## config.mk

```make
export PLATFORM = asap7
export DESIGN_NAME = recv_pc_to_ram32
export DESIGN_NICKNAME = d
export VERILOG_FILES = /design/src/rtl/ram_uart_defs.sv /design/src/rtl/recv_pc_to_ram32_uart_rx.sv /design/src/rtl/recv_pc_to_ram32.sv
export SDC_FILE = /design/constraint.sdc
export NUM_CORES = 1
export LEC_CHECK = 0
export ABC_AREA = 1
export BUFFER_PORTS_ARGS = -buffer_cell BUFx2_ASAP7_75t_R
export CAP_MARGIN = 5
export CORE_MARGIN = 2
export CORE_UTILIZATION = 40
export CORNER = BC
export CTS_CLUSTER_SIZE = 24
export DETAILED_ROUTE_END_ITERATION = 16
export HOLD_SLACK_MARGIN = 12.0
export SLEW_MARGIN = 20
export SYNTH_ARGS = -nofsm -noshare
export SYNTH_HDL_FRONTEND = slang
export SYNTH_HIERARCHICAL = 1
export SYNTH_MINIMUM_KEEP_SIZE = 0
export SYNTH_SLANG_ARGS = --single-unit
```

## constraint.sdc

```tcl
# times in ps, capacitances in fF
create_clock -name clk -period 450 [get_ports clk]
set_input_delay 45 -clock clk [delete_from_list [all_inputs] [get_ports clk]]
set_output_delay 45 -clock clk [all_outputs]
set_load 0.5 [all_outputs]
```

## src/rtl/ram_uart_defs.sv

```systemverilog
// Shared definitions for the RAM <-> PC UART paths.
// Holds address width, baud divider and FSM state encodings.
package ram_uart_defs;

  localparam int ADDR_W   = 16;
  localparam int CLK_HZ   = 100_000_000;
  localparam int BAUD     = 115200;
  localparam int BAUD_DIV = CLK_HZ / BAUD;

  typedef enum logic [1:0] {
    IDLE  = 2'd0,
    RECV  = 2'd1,
    WRITE = 2'd2,
    DONE  = 2'd3
  } xfer_state_t;

  typedef enum logic [1:0] {
    RX_IDLE  = 2'd0,
    RX_START = 2'd1,
    RX_DATA  = 2'd2,
    RX_STOP  = 2'd3
  } rx_state_t;

endpackage

```

## src/rtl/recv_pc_to_ram32_uart_rx.sv

```systemverilog
// 8N1 UART receiver: 2-flop sync, edge start detect,
// half-bit start recheck, mid-bit sampling, stop-bit check.
module uart_rx
  import ram_uart_defs::*;
#(
  parameter int DIV = BAUD_DIV
) (
  input  logic       clk,
  input  logic       rst,
  input  logic       rs232_rx,
  output logic [7:0] rx_data,
  output logic       rx_done
);

  localparam int CW = $clog2(DIV + 1);
  localparam logic [CW-1:0] LAST = CW'(DIV - 1);
  localparam logic [CW-1:0] MID  = CW'(DIV / 2 - 1);

  logic [1:0]    sync;
  logic          prev;
  logic          rx_s;
  rx_state_t     st, st_n;
  logic [CW-1:0] cnt, cnt_n;
  logic [2:0]    idx, idx_n;
  logic [7:0]    sh, sh_n;
  logic          done_n;

  assign rx_s    = sync[1];
  assign rx_data = sh;

  // Synchronizer, edge history and receiver state registers
  always_ff @(posedge clk) begin
    if (rst) begin
      sync    <= 2'b11;
      prev    <= 1'b1;
      st      <= RX_IDLE;
      cnt     <= '0;
      idx     <= '0;
      sh      <= '0;
      rx_done <= 1'b0;
    end else begin
      sync    <= {sync[0], rs232_rx};
      prev    <= rx_s;
      st      <= st_n;
      cnt     <= cnt_n;
      idx     <= idx_n;
      sh      <= sh_n;
      rx_done <= done_n;
    end
  end

  // Bit timing and next-state decode
  always_comb begin
    st_n   = st;
    cnt_n  = cnt + 1'b1;
    idx_n  = idx;
    sh_n   = sh;
    done_n = 1'b0;
    unique case (st)
      RX_IDLE: begin
        cnt_n = '0;
        idx_n = '0;
        if (prev && !rx_s) st_n = RX_START;
      end
      RX_START: begin
        if (cnt == MID) begin
          cnt_n = '0;
          st_n  = rx_s ? RX_IDLE : RX_DATA;
        end
      end
      RX_DATA: begin
        if (cnt == LAST) begin
          cnt_n = '0;
          sh_n  = {rx_s, sh[7:1]};
          idx_n = idx + 1'b1;
          if (idx == 3'd7) st_n = RX_STOP;
        end
      end
      RX_STOP: begin
        if (cnt == LAST) begin
          cnt_n  = '0;
          st_n   = RX_IDLE;
          done_n = rx_s;
        end
      end
      default: st_n = RX_IDLE;
    endcase
  end

endmodule

```

## src/rtl/recv_pc_to_ram32.sv

```systemverilog
// PC -> RAM word loader: 4 UART bytes (LSB first) per 32-bit word.
// RECV_TIMEOUT_EN enables an inter-byte timeout that pulses err.
module recv_pc_to_ram32
  import ram_uart_defs::*;
#(
  parameter int CLK_HZ = ram_uart_defs::CLK_HZ,
  parameter int BAUD   = ram_uart_defs::BAUD
`ifdef RECV_TIMEOUT_EN
  ,
  parameter int TIMEOUT_CYCLES = 10_000_000
`endif
) (
  input  logic              clk,
  input  logic              rst,
  input  logic              recv_sig,
  input  logic [ADDR_W-1:0] start_addr,
  input  logic [ADDR_W-1:0] end_addr,
  input  logic              rs232_rx,
  output logic              write,
  output logic [ADDR_W-1:0] addr,
  output logic [31:0]       wdata,
  output logic              busy,
  output logic              ok,
  output logic              err
);

  logic [7:0]        rx_data;
  logic              rx_done;
  xfer_state_t       state, state_n;
  logic [ADDR_W-1:0] addr_n, end_q, end_n;
  logic [31:0]       wdata_n;
  logic [1:0]        byte_cnt, byte_cnt_n;
  logic              tmo;

  uart_rx #(.DIV(CLK_HZ / BAUD)) u_rx (
    .clk      (clk),
    .rst      (rst),
    .rs232_rx (rs232_rx),
    .rx_data  (rx_data),
    .rx_done  (rx_done)
  );

`ifdef RECV_TIMEOUT_EN
  logic [31:0] tmo_cnt;

  // Idle-line counter, restarted by each accepted start and each byte
  always_ff @(posedge clk) begin
    if (rst) begin
      tmo_cnt <= '0;
    end else if (rx_done || (state == IDLE && recv_sig)) begin
      tmo_cnt <= '0;
    end else if (state == RECV) begin
      tmo_cnt <= tmo_cnt + 1'b1;
    end
  end

  assign tmo = (state == RECV) && !rx_done &&
               (tmo_cnt == 32'(TIMEOUT_CYCLES - 1));
`else
  assign tmo = 1'b0;
`endif

  assign write = (state == WRITE);
  assign ok    = (state == DONE);
  assign busy  = (state != IDLE);
  assign err   = tmo;

  // Transfer state, address, data and byte count registers
  always_ff @(posedge clk) begin
    if (rst) begin
      state    <= IDLE;
      addr     <= '0;
      end_q    <= '0;
      wdata    <= '0;
      byte_cnt <= '0;
    end else begin
      state    <= state_n;
      addr     <= addr_n;
      end_q    <= end_n;
      wdata    <= wdata_n;
      byte_cnt <= byte_cnt_n;
    end
  end

  // Word assembly and address sequencing
  always_comb begin
    state_n    = state;
    addr_n     = addr;
    end_n      = end_q;
    wdata_n    = wdata;
    byte_cnt_n = byte_cnt;
    unique case (state)
      IDLE: begin
        if (recv_sig) begin
          addr_n     = start_addr;
          end_n      = end_addr;
          byte_cnt_n = '0;
          state_n    = RECV;
        end
      end
      RECV: begin
        if (rx_done) begin
          wdata_n    = {rx_data, wdata[31:8]};
          byte_cnt_n = byte_cnt + 1'b1;
          if (byte_cnt == 2'd3) state_n = WRITE;
        end else if (tmo) begin
          state_n = IDLE;
        end
      end
      WRITE: begin
        if (addr == end_q) begin
          state_n = DONE;
        end else begin
          addr_n     = addr + 1'b1;
          byte_cnt_n = '0;
          state_n    = RECV;
        end
      end
      DONE:    state_n = IDLE;
      default: state_n = IDLE;
    endcase
  end

endmodule

```

-- Word-level counts from Yosys, hierarchy flattened
Cells that the tools add are included.
- add/subtract/negate cells: 4
- multiply operators: 0
- divide/modulo/power cells: 0
- magnitude comparators: 0
- eq/ne operators: 20
- shift-type cells: 0
- muxes and demuxes: 24
- bitwise logic cells: 2
- reductions and logical operators: 18
- operator list (cell ; count):
    $mux W16 ; 2
    $pmux W16 S2 ; 1
    $pmux W10 S3 ; 1
    $mux W2 ; 13
    $mux W10 ; 2
    $add A16 B1 Y16 const B ; 1
    $eq A16 B16 Y1 ; 1
    $pmux W2 S4 ; 2
    $ne A2 B1 Y1 const B ; 6
    $add A10 B1 Y10 const B ; 1
    $eq A10 B10 Y1 const B ; 1
    $eq A10 B9 Y1 const B ; 1
    $eq A2 B2 Y1 const B ; 5
    $reduce_and A2 Y1 ; 4
    $ne A2 B2 Y1 const B ; 3
    $pmux W2 S3 ; 1
    $pmux W3 S2 ; 1
    $reduce_and A3 Y1 ; 2
    $reduce_bool A2 Y1 ; 3
    $reduce_and A5 Y1 ; 1
    $eq A2 B1 Y1 const B ; 2
    $logic_not A2 Y1 ; 2
    $reduce_and A4 Y1 ; 1
    $add A3 B1 Y3 const B ; 1
    9 further kinds ; 10
- register bits: 95
- latch bits: 0
- bits in writable memories: 0
- memory bits (read-only): 0
- input bits: 36
- output and inout bits: 52
- logic and storage cells: 80
- memories: 0

-- Longest topological paths before layout
Gate-level depths: netlist of run 1.
- depth in word-level cells: 4
- depth in mapped cells: 12
- mapped depth without buffers: 10

-- Hierarchy
The synthesis of run 1 kept the hierarchy.
- by module, submodules not included (module ; instances ; cells an instance ; area each (µm²) ; seq. area each (µm²)):
    recv_pc_to_ram32 ; 1 ; 454 ; 55.287 ; 19.829
    uart_rx ; 1 ; 153 ; 20.193 ; 7.873

-- Least setup slack after synthesis of run 1
Ideal clock, no wire load.
- path kind: flip-flop to flip-flop
- from: reg addr[0]
- to: reg addr[14]
- library setup time: 15.4 ps
- arrival: 191.8 ps
- data required time: 434.6 ps
- path slack: 242.9 ps
- cell stages (with the launch flop): 11
- path buffers: 0
- period minus slack after synthesis: 207.1 ps
- cells stage by stage: DFFHQNx1 -> NOR2x1 -> NAND2x2 -> NOR2x2 -> NAND2x2 -> INVx1 -> NAND2x1 -> NOR2x1 -> AOI22x1 -> OAI21x1 -> NOR2x1
- cells in the longest elaborated chain, start to end: 3
- elaborated cells between the ends (all ways): 6
- those cells by class: 1 x add/sub; 2 x eq/ne; 2 x mux; 1 x reduce/logical
- RTL lines (element ; line ; source):
    start, declared ; recv_pc_to_ram32.sv:20 ; output logic [ADDR_W-1:0] addr,
    start signal, assigned ; recv_pc_to_ram32.sv:78 ; addr <= addr_n;
    $add A16 B1 Y16 or $eq A16 B16 Y1 (tied branches) ; recv_pc_to_ram32.sv:114, recv_pc_to_ram32.sv:111 ;
    $mux W16 or $ne A2 B2 Y1 (tied branches) ; n/a ;
    $pmux W16 S2 or $reduce_and A3 Y1 (tied branches) ; n/a ;
Several ways; a longest one is shown, not always the timed one. The select of a mux whose other input is x is not followed.
A chain may end at the register's enable or synchronous reset.

-- Worst setup path after layout of run 1
- from: reg state[0]
- to: reg addr[8]
- cells in the longest elaborated chain, start to end: 3
- elaborated cells between the ends (all ways): 7
- those cells by class: 3 x eq/ne; 1 x mux; 3 x reduce/logical
- RTL lines (element ; line ; source):
    start, declared ; recv_pc_to_ram32.sv:29 ; xfer_state_t state, state_n;
    start signal, assigned ; recv_pc_to_ram32.sv:77 ; state <= state_n;
    $eq A2 B2 Y1 or $logic_not A2 Y1 (tied branches) ; recv_pc_to_ram32.sv:92 ; unique case (state)
    $ne A2 B2 Y1 (no source line) or $reduce_bool A2 Y1 (tied branches) ; n/a ;
    $reduce_and A3 Y1 (no source line) ; n/a ;
Several ways; a longest one is shown, not always the timed one.

==> results of run 1 <==
repair_timing:
item                                    in CTS  in global routing
endpoints found under the setup margin       0                  0
hold buffers                                 1                  0
endpoints found under the hold margin        1                  0
where the power goes:
part / internal, mW / switching, mW
combinational: 0.0713 / 0.0878
clock: 0.128 / 0.119
sequential: 0.335 / 0.0196
total: 0.534 / 0.226
cells in the final DEF (no fill, tap or decap), types with 2 or more instances in the layout:
| master | instances |
|---|---|
| NAND2x1 | 101 |
| DFFHQNx1 | 95 |
| INVx1 | 87 |
| BUFx2 | 87 |
| NOR2x1 | 50 |
| AOI21x1 | 37 |
| OA211x2 | 33 |
| AO21x1 | 31 |
| AND2x2 | 24 |
| OAI21x1 | 22 |
| OA21x2 | 14 |
| XNOR2x2 | 14 |
| XOR2x2 | 12 |
| AND3x1 | 11 |
| NAND2x2 | 9 |
| BUFx4 | 9 |
| NOR2x2 | 8 |
| INVx2 | 7 |
| NAND3x1 | 6 |
| OR2x2 | 3 |
| NAND3x2 | 2 |
| OR4x1 | 2 |
| BUFx24 | 2 |
| INVx5 | 2 |
| BUFx3 | 2 |
| AND4x2 | 2 |
kinds of logic after synthesis:
family | synth area share
flops | 0.3670
simple gates | 0.2839
compound gates | 0.2030
xor+xnor | 0.05524
other cells | 0.0005795
buf+inv | 0.09021
state kept, by name, summed over array words and instances (netlist names):
signal,count
addr,16
byte_cnt,2
end_q,16
state,2
u_rx/cnt,10
u_rx/idx,3
u_rx/prev,1
u_rx/rx_data,8
u_rx/rx_done,1
u_rx/st,2
u_rx/sync,2
wdata,32
area by class of cell:
cell class	instances	area, um^2
clock buffers	12	2.027
clock inverters	3	0.5249
fillers	999	99.32
inverters	96	4.403
multi-input cells	388	40.98
flip-flops and latches	95	27.70
well taps	100	2.916
tie cells	1	0.04374
repair buffers	89	6.517
routing by layer:
layer  part of all wire  up-vias
M7                    0        -
M2                 0.42     2532
M4                0.059       73
M1                    -     2053
M6                    0        0
M3                 0.47      165
M5                0.044        0
cells in the mapped netlist, drive strengths merged:
cell    number  area (um^2)
OR4          3       0.3208
AND3        11       0.9623
DFFHQN      95        27.70
AND4         3       0.3353
TIELO        1      0.04374
INV         96        4.403
AND5         1       0.1166
OR2          3       0.2624
AO21        31        2.712
XOR2        12        1.925
AO22         1       0.1312
BUF         27        2.406
AOI22        1       0.1458
NAND2      110        10.09
NAND3        8        1.545
XNOR2       14        2.245
AND2        24        2.100
NOR2        58        5.540
OAI21       22        2.566
OA211       33        3.849
AOI21       37        4.316
NOR3         1       0.1604
OA21        14        1.429
AOI211       1       0.1750
critical path, cell delays in order, from the launching register on:
cell      delay (ps)
DFFHQNx1          70
INVx6             13
NOR2x2            26
INVx1             67
AND2x2            38
AO21x1            18
NAND2x1           12
AOI21x1           10
through the flow:
stage	power [mW]	setup WS (ps)	util	instances	hold WS (ps)
floorplan	0.5054	242.9	-	607	30.38
detailed placement	0.5277	183.8	0.4473	768	30.72
global route	0.7816	173.0	0.4615	784	14.98
CTS	0.7650	186.1	0.4615	784	16.59
finish	0.7604	183.5	0.4615	784	18.81
global placement	0.5262	189.3	0.4473	768	30.95
worst max-delay path by stage:
| stage | start | slack, ps | end | cells past startpoint |
|---|---|---|---|---|
| final | state[0] | 184 | addr[8] | 7 |
| after global routing | state[0] | 173 | addr[8] | 7 |
| after CTS | state[0] | 186 | addr[8] | 7 |
| after detailed placement | state[0] | 184 | addr[8] | 7 |
| after global placement | state[0] | 189 | addr[8] | 7 |
| after floorplan | addr[0] | 243 | addr[14] | 10 |
==> results.sh, run 1 <==
export IMPL_htree_levels=3
export IMPL_cts_made_buffers=9
export IMPL_fin_nets=716
export IMPL_synth_cells=607
export IMPL_grtUsagem2=0.1213
export IMPL_finalMaxSlewViolations=0
export IMPL_netlist_area_um2=75.48
export IMPL_grt_start_max_net_pins=66
export IMPL_post_dp_cell_area_um2=82.49
export IMPL_design_area_um2=85.12
export IMPL_cts_setup_buffers=0
export IMPL_reg2reg_depth=7
export IMPL_synthToLayoutAreaGrowth_pct=12.77
export IMPL_track_usage=0.05531
export IMPL_gr_max_usage_layer="M2"
export IMPL_grt_overflow_total=0
export IMPL_route_m3_wl_um=670
export IMPL_synthesis_nets=643
export IMPL_slew_headroom=0.3249
export IMPL_synth_seq_cells=95
export IMPL_hold_viol=0
export IMPL_critPathKind="register to register"
export IMPL_syn_avg_cell_area_um2=0.1244
export IMPL_cts_resized=0
export IMPL_fin_crit_sh=0.5922
export IMPL_r2r_slack_ps=184
export IMPL_rows=50
export IMPL_initial_core_util=0.4093
export IMPL_status="finished, final reports clean"
export IMPL_min_path_cells=3
export IMPL_rsz0062_at_grt="no"
export IMPL_crit_path_end_kind="register"
export IMPL_clock_latency_ps=50
export IMPL_antenna_cells=0
export IMPL_drc_errors=0
export IMPL_m2Wirelength_um=600
export IMPL_grt_first_pass_wirelength_mm=2.291
export IMPL_place_hpwl_mm=1.109
export IMPL_drt_wl_total_mm=1.417
export IMPL_clk_pin_slew_ps=23
export IMPL_min_to="u_rx/sync[0]"
export IMPL_ys_warn_count=33
export IMPL_cts_root_buf="BUFx4"
export IMPL_power_density_mw_per_mm2=8933
export IMPL_drt_pass1_iter_count=3
export IMPL_finalSetupTns_ps=0
export IMPL_io_pins=88
export IMPL_reg2reg_from="state[0]"
export IMPL_hold_class="input port to register"
export IMPL_dieHeight_um=17.74
export IMPL_drt_iter0_markers=58
export IMPL_grt_pass1_vias=4687
export IMPL_avgViaCountPerCell=6.152
export IMPL_clockBufferDepth=2
export IMPL_drtAntennaViolNets=0
export IMPL_tightest_slew_ps=216.0
export IMPL_groute_layer_m4_usage=0.02215
export IMPL_wl_m4_um=84
export IMPL_gp_congestion=0.5341
export IMPL_cp_max_fo=22
export IMPL_portBuffers=86
export IMPL_wl_per_cell_um=1.807
export IMPL_p_leak_nw=53.48
export IMPL_die_w_um=17.74
export IMPL_clock_sinks=95
export IMPL_cp_start_kind="register"
export IMPL_dieArea_um2=314.6
export IMPL_use_m3=0.1077
export IMPL_layout_drive_gt1_share=0.3436
export IMPL_vias=4823
export IMPL_coreArea_um2=184.4
export IMPL_max_freq_mhz=3753
export IMPL_vdd_drop_max_mv=3.496
export IMPL_ys_seq_area_frac=0.3670
export IMPL_cp_arrival_ps=312
export IMPL_r2r_end="addr[8]"
export IMPL_fin_crit_ps=266.5
export IMPL_ys_types=35
export IMPL_setup_viol=0
export IMPL_cp_data_required_time_ps=496
export IMPL_clock_skew_final_ps=4.141
export IMPL_tritoncts="done"
export IMPL_min_from="rs232_rx"
export IMPL_cap_viol_max_count=0
Power figures use the tool's default switching activity.
==> inputs of run 2 (changes only) <==
- clock period: 450 -> 240 ps (I/O delays scaled with it)
==> run 2 against run 1 <==
  * Non-clock buffer count increased by 67
  * Sequential power increased by 86%
  * Via count increased by 6.5%
  * Worst hold slack got worse by 4.3 ps
  * Design area increased by 5.9%
  * Largest power group unchanged
==> results.sh, run 2 (same netlist as run 1, synthesis figures left out) <==
export IMPL_p_leak_nw=56.98
export IMPL_hold_class="input port to register"
export IMPL_drc_errors=0
export IMPL_slew_headroom=0.6930
export IMPL_final_common_cell="BUFx2"
export IMPL_grt_pass1_vias=5060
export IMPL_cts_setup_buffers=0
export IMPL_rows=50
export IMPL_clock_latency_ps=51
export IMPL_postCtsHoldBufs=57
export IMPL_seqPwrFrac=0.488
export IMPL_status="finished, final reports clean"
export IMPL_power_frac_comb=0.245
export IMPL_cts_made_buffers=9
export IMPL_fin_crit_sh=0.9245
export IMPL_cts_root_buf="BUFx4"
export IMPL_gp_congestion=0.5533
export IMPL_clk_pin_slew_ps=24
export IMPL_min_path_cells=6
export IMPL_clockBufferDepth=2
export IMPL_htree_levels=3
export IMPL_grt_first_pass_wirelength_mm=2.456
export IMPL_drt_iter0_markers=75
export IMPL_p_clk_frac=0.267
export IMPL_portBuffers=86
export IMPL_io_pins=88
export IMPL_cts_resized=0
export IMPL_drt_pass1_iter_count=3
export IMPL_power_density_mw_per_mm2=15030
export IMPL_die_w_um=17.74
export IMPL_rsz0062_at_grt="no"
export IMPL_track_usage=0.05872
export IMPL_initial_core_util=0.4093
export IMPL_layout_drive_gt1_share=0.4029
export IMPL_hold_viol=0
export IMPL_largest_register="wdata"
export IMPL_finalMaxSlewViolations=0
export IMPL_power_switching_share=0.3361
export IMPL_path_cells="XOR2x2 -> NOR2x1 -> INVx1 -> NOR2x1 -> NAND2x1 -> OAI21x1 -> NOR2x2 -> OAI21x1 -> AOI21x1"
export IMPL_dp_slack_ps=18.93
export IMPL_fin_nets=783
export IMPL_post_dp_cell_area_um2=83.69
export IMPL_vdd_drop_max_mv=4.017
export IMPL_grt_overflow_total=0
export IMPL_clock_skew_final_ps=4.218
export IMPL_grt_start_max_net_pins=33
export IMPL_tightest_slew_ps=98.23
export IMPL_crit_path_end_kind="register"
export IMPL_dieArea_um2=314.6
export IMPL_avgViaCountPerCell=6.031
export IMPL_power_switching_mw=0.4551
export IMPL_drt_wl_total_mm=1.502
export IMPL_design_area_um2=90.12
export IMPL_synthToLayoutAreaGrowth_pct=19.39
export IMPL_fin_ws_ps=18.12
export IMPL_cp_slowest_cell="DFFHQNx1"
export IMPL_fin_crit_ps=221.9
export IMPL_place_hpwl_mm=1.146
export IMPL_cpPeakStageDelay_ps=53
export IMPL_cp_start_kind="register"
export IMPL_reg_top3="wdata (32), addr (16), end_q (16)"
export IMPL_p_int_mw=0.8991
export IMPL_finalSetupTns_ps=0
export IMPL_dieHeight_um=17.74
export IMPL_cp_arrival_ps=260
export IMPL_max_freq_mhz=4507
export IMPL_reg2reg_depth=9
export IMPL_vias=5138
export IMPL_antenna_cells=0
export IMPL_mostFrequentLayoutCells="BUFx2, NAND2x1, DFFHQNx1"
export IMPL_drtAntennaViolNets=0
export IMPL_tritoncts="done"
export IMPL_cp_data_required_time_ps=278
export IMPL_critPathKind="register to register"
export IMPL_coreArea_um2=184.4
export IMPL_cap_viol_max_count=0
export IMPL_cp_max_fo=16
export IMPL_clock_sinks=95
export IMPL_setup_viol=0
export IMPL_wl_per_cell_um=1.763
export IMPL_largest_reg_flops=32
-- run 2: changes by cell type in the layout (fill, tap and decap cells not counted), sizes merged --
cell,previous run,this run
BUF,101,165
INV,98,100
CKINVDC,1,3
-- run 2: critical path, delay by kind of cell (launching register included) --
family	cells	cell delay, ps
xor+xnor	1	30
compound gates	3	44
buf+inv	1	9
simple gates	4	70
flops	1	53
-- run 2: final cells by class --
type                       count  area, um^2
fill                         985       94.32
multi-input combinational    388       40.98
sequential                    95       27.70
timing repair buffer         156       11.80
inverter                      96       4.403
tap                          100       2.916
clock inverter                 7       1.356
clock buffer                   9      0.9185
tie                            1     0.04374
-- run 2: path summary, 6_finish.rpt --
kind,startpoint,slack [ps],endpoint
hold / removal,start_addr[10],15,addr[10]
setup / recovery,addr[6],18,addr[15]
hold reg to reg,u_rx/sync[0],30,u_rx/sync[1]
setup reg to reg,addr[6],18,addr[15]
-- run 2: per-stage QoR --
step	util	power, mW	cells	hold slack (ps)
2_1_floorplan	-	0.9475	607	28.55
6_report	0.4886	1.354	852	14.51
4_1_cts	0.4886	1.361	852	12.57
5_1_grt	0.4886	1.399	852	13.00
3_3_place_gp	0.4538	0.9947	779	31.32
3_5_place_dp	0.4538	0.9971	779	30.93
-- run 2: layer usage --
| layer | GRT usage | up-vias | routed length (um) |
|---|---|---|---|
| M1 | - | 2188 | - |
| M3 | 0.1136 | 186 | 706 |
| M2 | 0.1366 | 2691 | 653 |
| M5 | 0.02191 | 2 | 63 |
| M7 | 0 | - | 0 |
| M6 | 0 | 0 | 0 |
| M4 | 0.01358 | 71 | 78 |
-- run 2: power by group through the flow --
stage / sequential, mW / combinational, mW / clock (mW)
detailed placement: 0.685 / 0.312 / 0
floorplan: 0.680 / 0.268 / 0
global route: 0.663 / 0.348 / 0.388
global placement: 0.685 / 0.310 / 0
CTS: 0.661 / 0.333 / 0.367
finish: 0.661 / 0.331 / 0.362
==> inputs of run 3 (changes only) <==
- CORE_UTILIZATION: 40 -> 52
- PLACE_DENSITY: unset -> 0.78
==> run 3 against run 2 <==
  * Sequential share of layout area up 0.20 points
  * Worst hold slack better by 0.81 ps
  * Sequential power about the same
  * Non-clock buffer count down 2
  * Maximum frequency down 0.59%
  * Global-route usage up 0.80 points
  * Design area down 0.63%
  * Clock skew down 0.52 ps
  * Core utilization up 14 points
  * Power up 4.7%
  * Die area down 18%
  * Largest cell class unchanged
==> results.sh, run 3 (same netlist as run 1, synthesis figures left out) <==
export IMPL_hold_viol=0
export IMPL_wl_per_cell_um=1.693
export IMPL_rows=44
export IMPL_htree_levels=3
export IMPL_crit_path_end_kind="register"
export IMPL_hold_class="input port to register"
export IMPL_layout_drive_gt1_share=0.4013
export IMPL_synthToLayoutAreaGrowth_pct=18.64
export IMPL_fin_ws_ps=16.81
export IMPL_cp_max_fo=6
export IMPL_gp_congestion=0.5226
export IMPL_initial_core_util=0.5300
export IMPL_finalPower_mw=1.419
export IMPL_clk_pin_slew_ps=23
export IMPL_drt_iter0_markers=106
export IMPL_vias=5199
export IMPL_antenna_cells=0
export IMPL_place_hpwl_mm=1.092
export IMPL_design_area_um2=89.55
export IMPL_rsz0062_at_grt="no"
export IMPL_max_freq_mhz=4481
export IMPL_cp_arrival_ps=260
export IMPL_reg_top3="wdata (32), addr (16), end_q (16)"
export IMPL_fillCellCount=747
export IMPL_clock_latency_ps=51
export IMPL_drt_pass1_iter_count=3
export IMPL_tightest_slew_ps=98.42
export IMPL_grt_start_max_net_pins=45
export IMPL_fin_crit_ps=223.2
export IMPL_fin_nets=781
export IMPL_mostFrequentLayoutCells="BUFx2, NAND2x1, DFFHQNx1"
export IMPL_dp_cells=766
export IMPL_final_common_cell="BUFx2"
export IMPL_avgViaCountPerCell=6.204
export IMPL_fin_crit_sh=0.9299
export IMPL_fin_cells=838
export IMPL_track_usage=0.06671
export IMPL_largest_register="wdata"
export IMPL_io_pins=88
export IMPL_portBuffers=86
export IMPL_drtAntennaViolNets=0
export IMPL_cts_made_buffers=9
export IMPL_slew_headroom=0.6924
export IMPL_grt_pass1_vias=4952
export IMPL_power_density_mw_per_mm2=15840
export IMPL_tritoncts="done"
export IMPL_coreArea_um2=142.4
export IMPL_drc_errors=0
export IMPL_r2r_slack_ps=17
export IMPL_clock_skew_final_ps=3.701
export IMPL_cap_viol_max_count=0
export IMPL_drt_wl_total_mm=1.419
export IMPL_grt_overflow_total=0
export IMPL_cp_start_kind="register"
export IMPL_largest_reg_flops=32
export IMPL_p_leak_nw=56.95
export IMPL_clockBufferDepth=2
export IMPL_cts_root_buf="BUFx4"
export IMPL_vdd_drop_max_mv=4.715
export IMPL_critPathKind="register to register"
export IMPL_clock_sinks=95
export IMPL_finalSetupTns_ps=0
export IMPL_status="finished, final reports clean"
export IMPL_dp_slack_ps=19.45
export IMPL_grt_first_pass_wirelength_mm=2.308
export IMPL_dieArea_um2=257.5
export IMPL_setup_viol=0
export IMPL_die_w_um=16.05
export IMPL_cts_resized=0
export IMPL_post_dp_cell_area_um2=83.08
export IMPL_cp_data_required_time_ps=277
export IMPL_dieHeight_um=16.05
export IMPL_finalMaxSlewViolations=0
[run 3: cell count changes in the layout (fill, tap and decap cells not counted)]
cell	previous run	this run
BUFx12	0	1
BUFx4f	0	1
BUFx6f	4	1
BUFx3	9	11
CKINVDCx6p67	1	0
CKINVDCx8	1	0
INVx8	0	1
BUFx2	143	142
BUFx24	0	1
INVx3	3	1
[run 3: per-layer routing]
metal | wire (um) | vias up | global-route usage
M3 | 692 | 211 | 0.1334
M2 | 580 | 2732 | 0.1490
M1 | - | 2184 | -
M4 | 82 | 72 | 0.01554
M5 | 64 | 0 | 0.02508
M7 | 0 | - | 0
M6 | 0 | 0 | 0
[run 3: area by class of cell]
type	instances	area [um^2]	area share
multi-input combinational	388	40.98	0.4577
tap	88	2.566	0.02866
clock buffer	12	1.706	0.01905
inverter	96	4.403	0.04917
clock inverter	4	0.6853	0.007652
timing repair buffer	154	11.46	0.1280
sequential	95	27.70	0.3093
tie	1	0.04374	0.0004884
[run 3: critical path: stages, from the launching register on]
cell,delay [ps]
DFFHQNx1,53
NOR2x1,23
NAND2x2,20
NOR2x2,18
NAND2x2,19
INVx1,10
NAND2x1,20
NOR2x1,14
OAI21x1,12
NAND2x1,8
AOI21x1,10
[run 3: metrics by stage]
step	hold slack, ps	utilization
detailed placement	30.85	0.5833
global placement	31.15	0.5833
CTS	12.40	0.6283
floorplan	28.55	-
finish	15.32	0.6288
global route	14.04	0.6288
[run 3: worst paths after layout]
check	to	from	depth (start not counted)
min	addr[10]	start_addr[10]	6
min reg2reg	u_rx/sync[1]	u_rx/sync[0]	1
max reg2reg	addr[13]	addr[0]	10
max	addr[13]	addr[0]	10
[run 3: where the power goes]
part | leakage (nW) | internal (mW) | switching [mW] | total (mW)
clock network | 1.86 | 0.200 | 0.230 | 0.430
registers | 15.5 | 0.628 | 0.0317 | 0.660
logic | 39.6 | 0.151 | 0.177 | 0.329
[run 3: what timing repair did]
item / 4_1_cts / 5_1_grt
setup buffers: 0 / 0
endpoints found under the hold margin: 39 / 1
hold buffers: 55 / 1
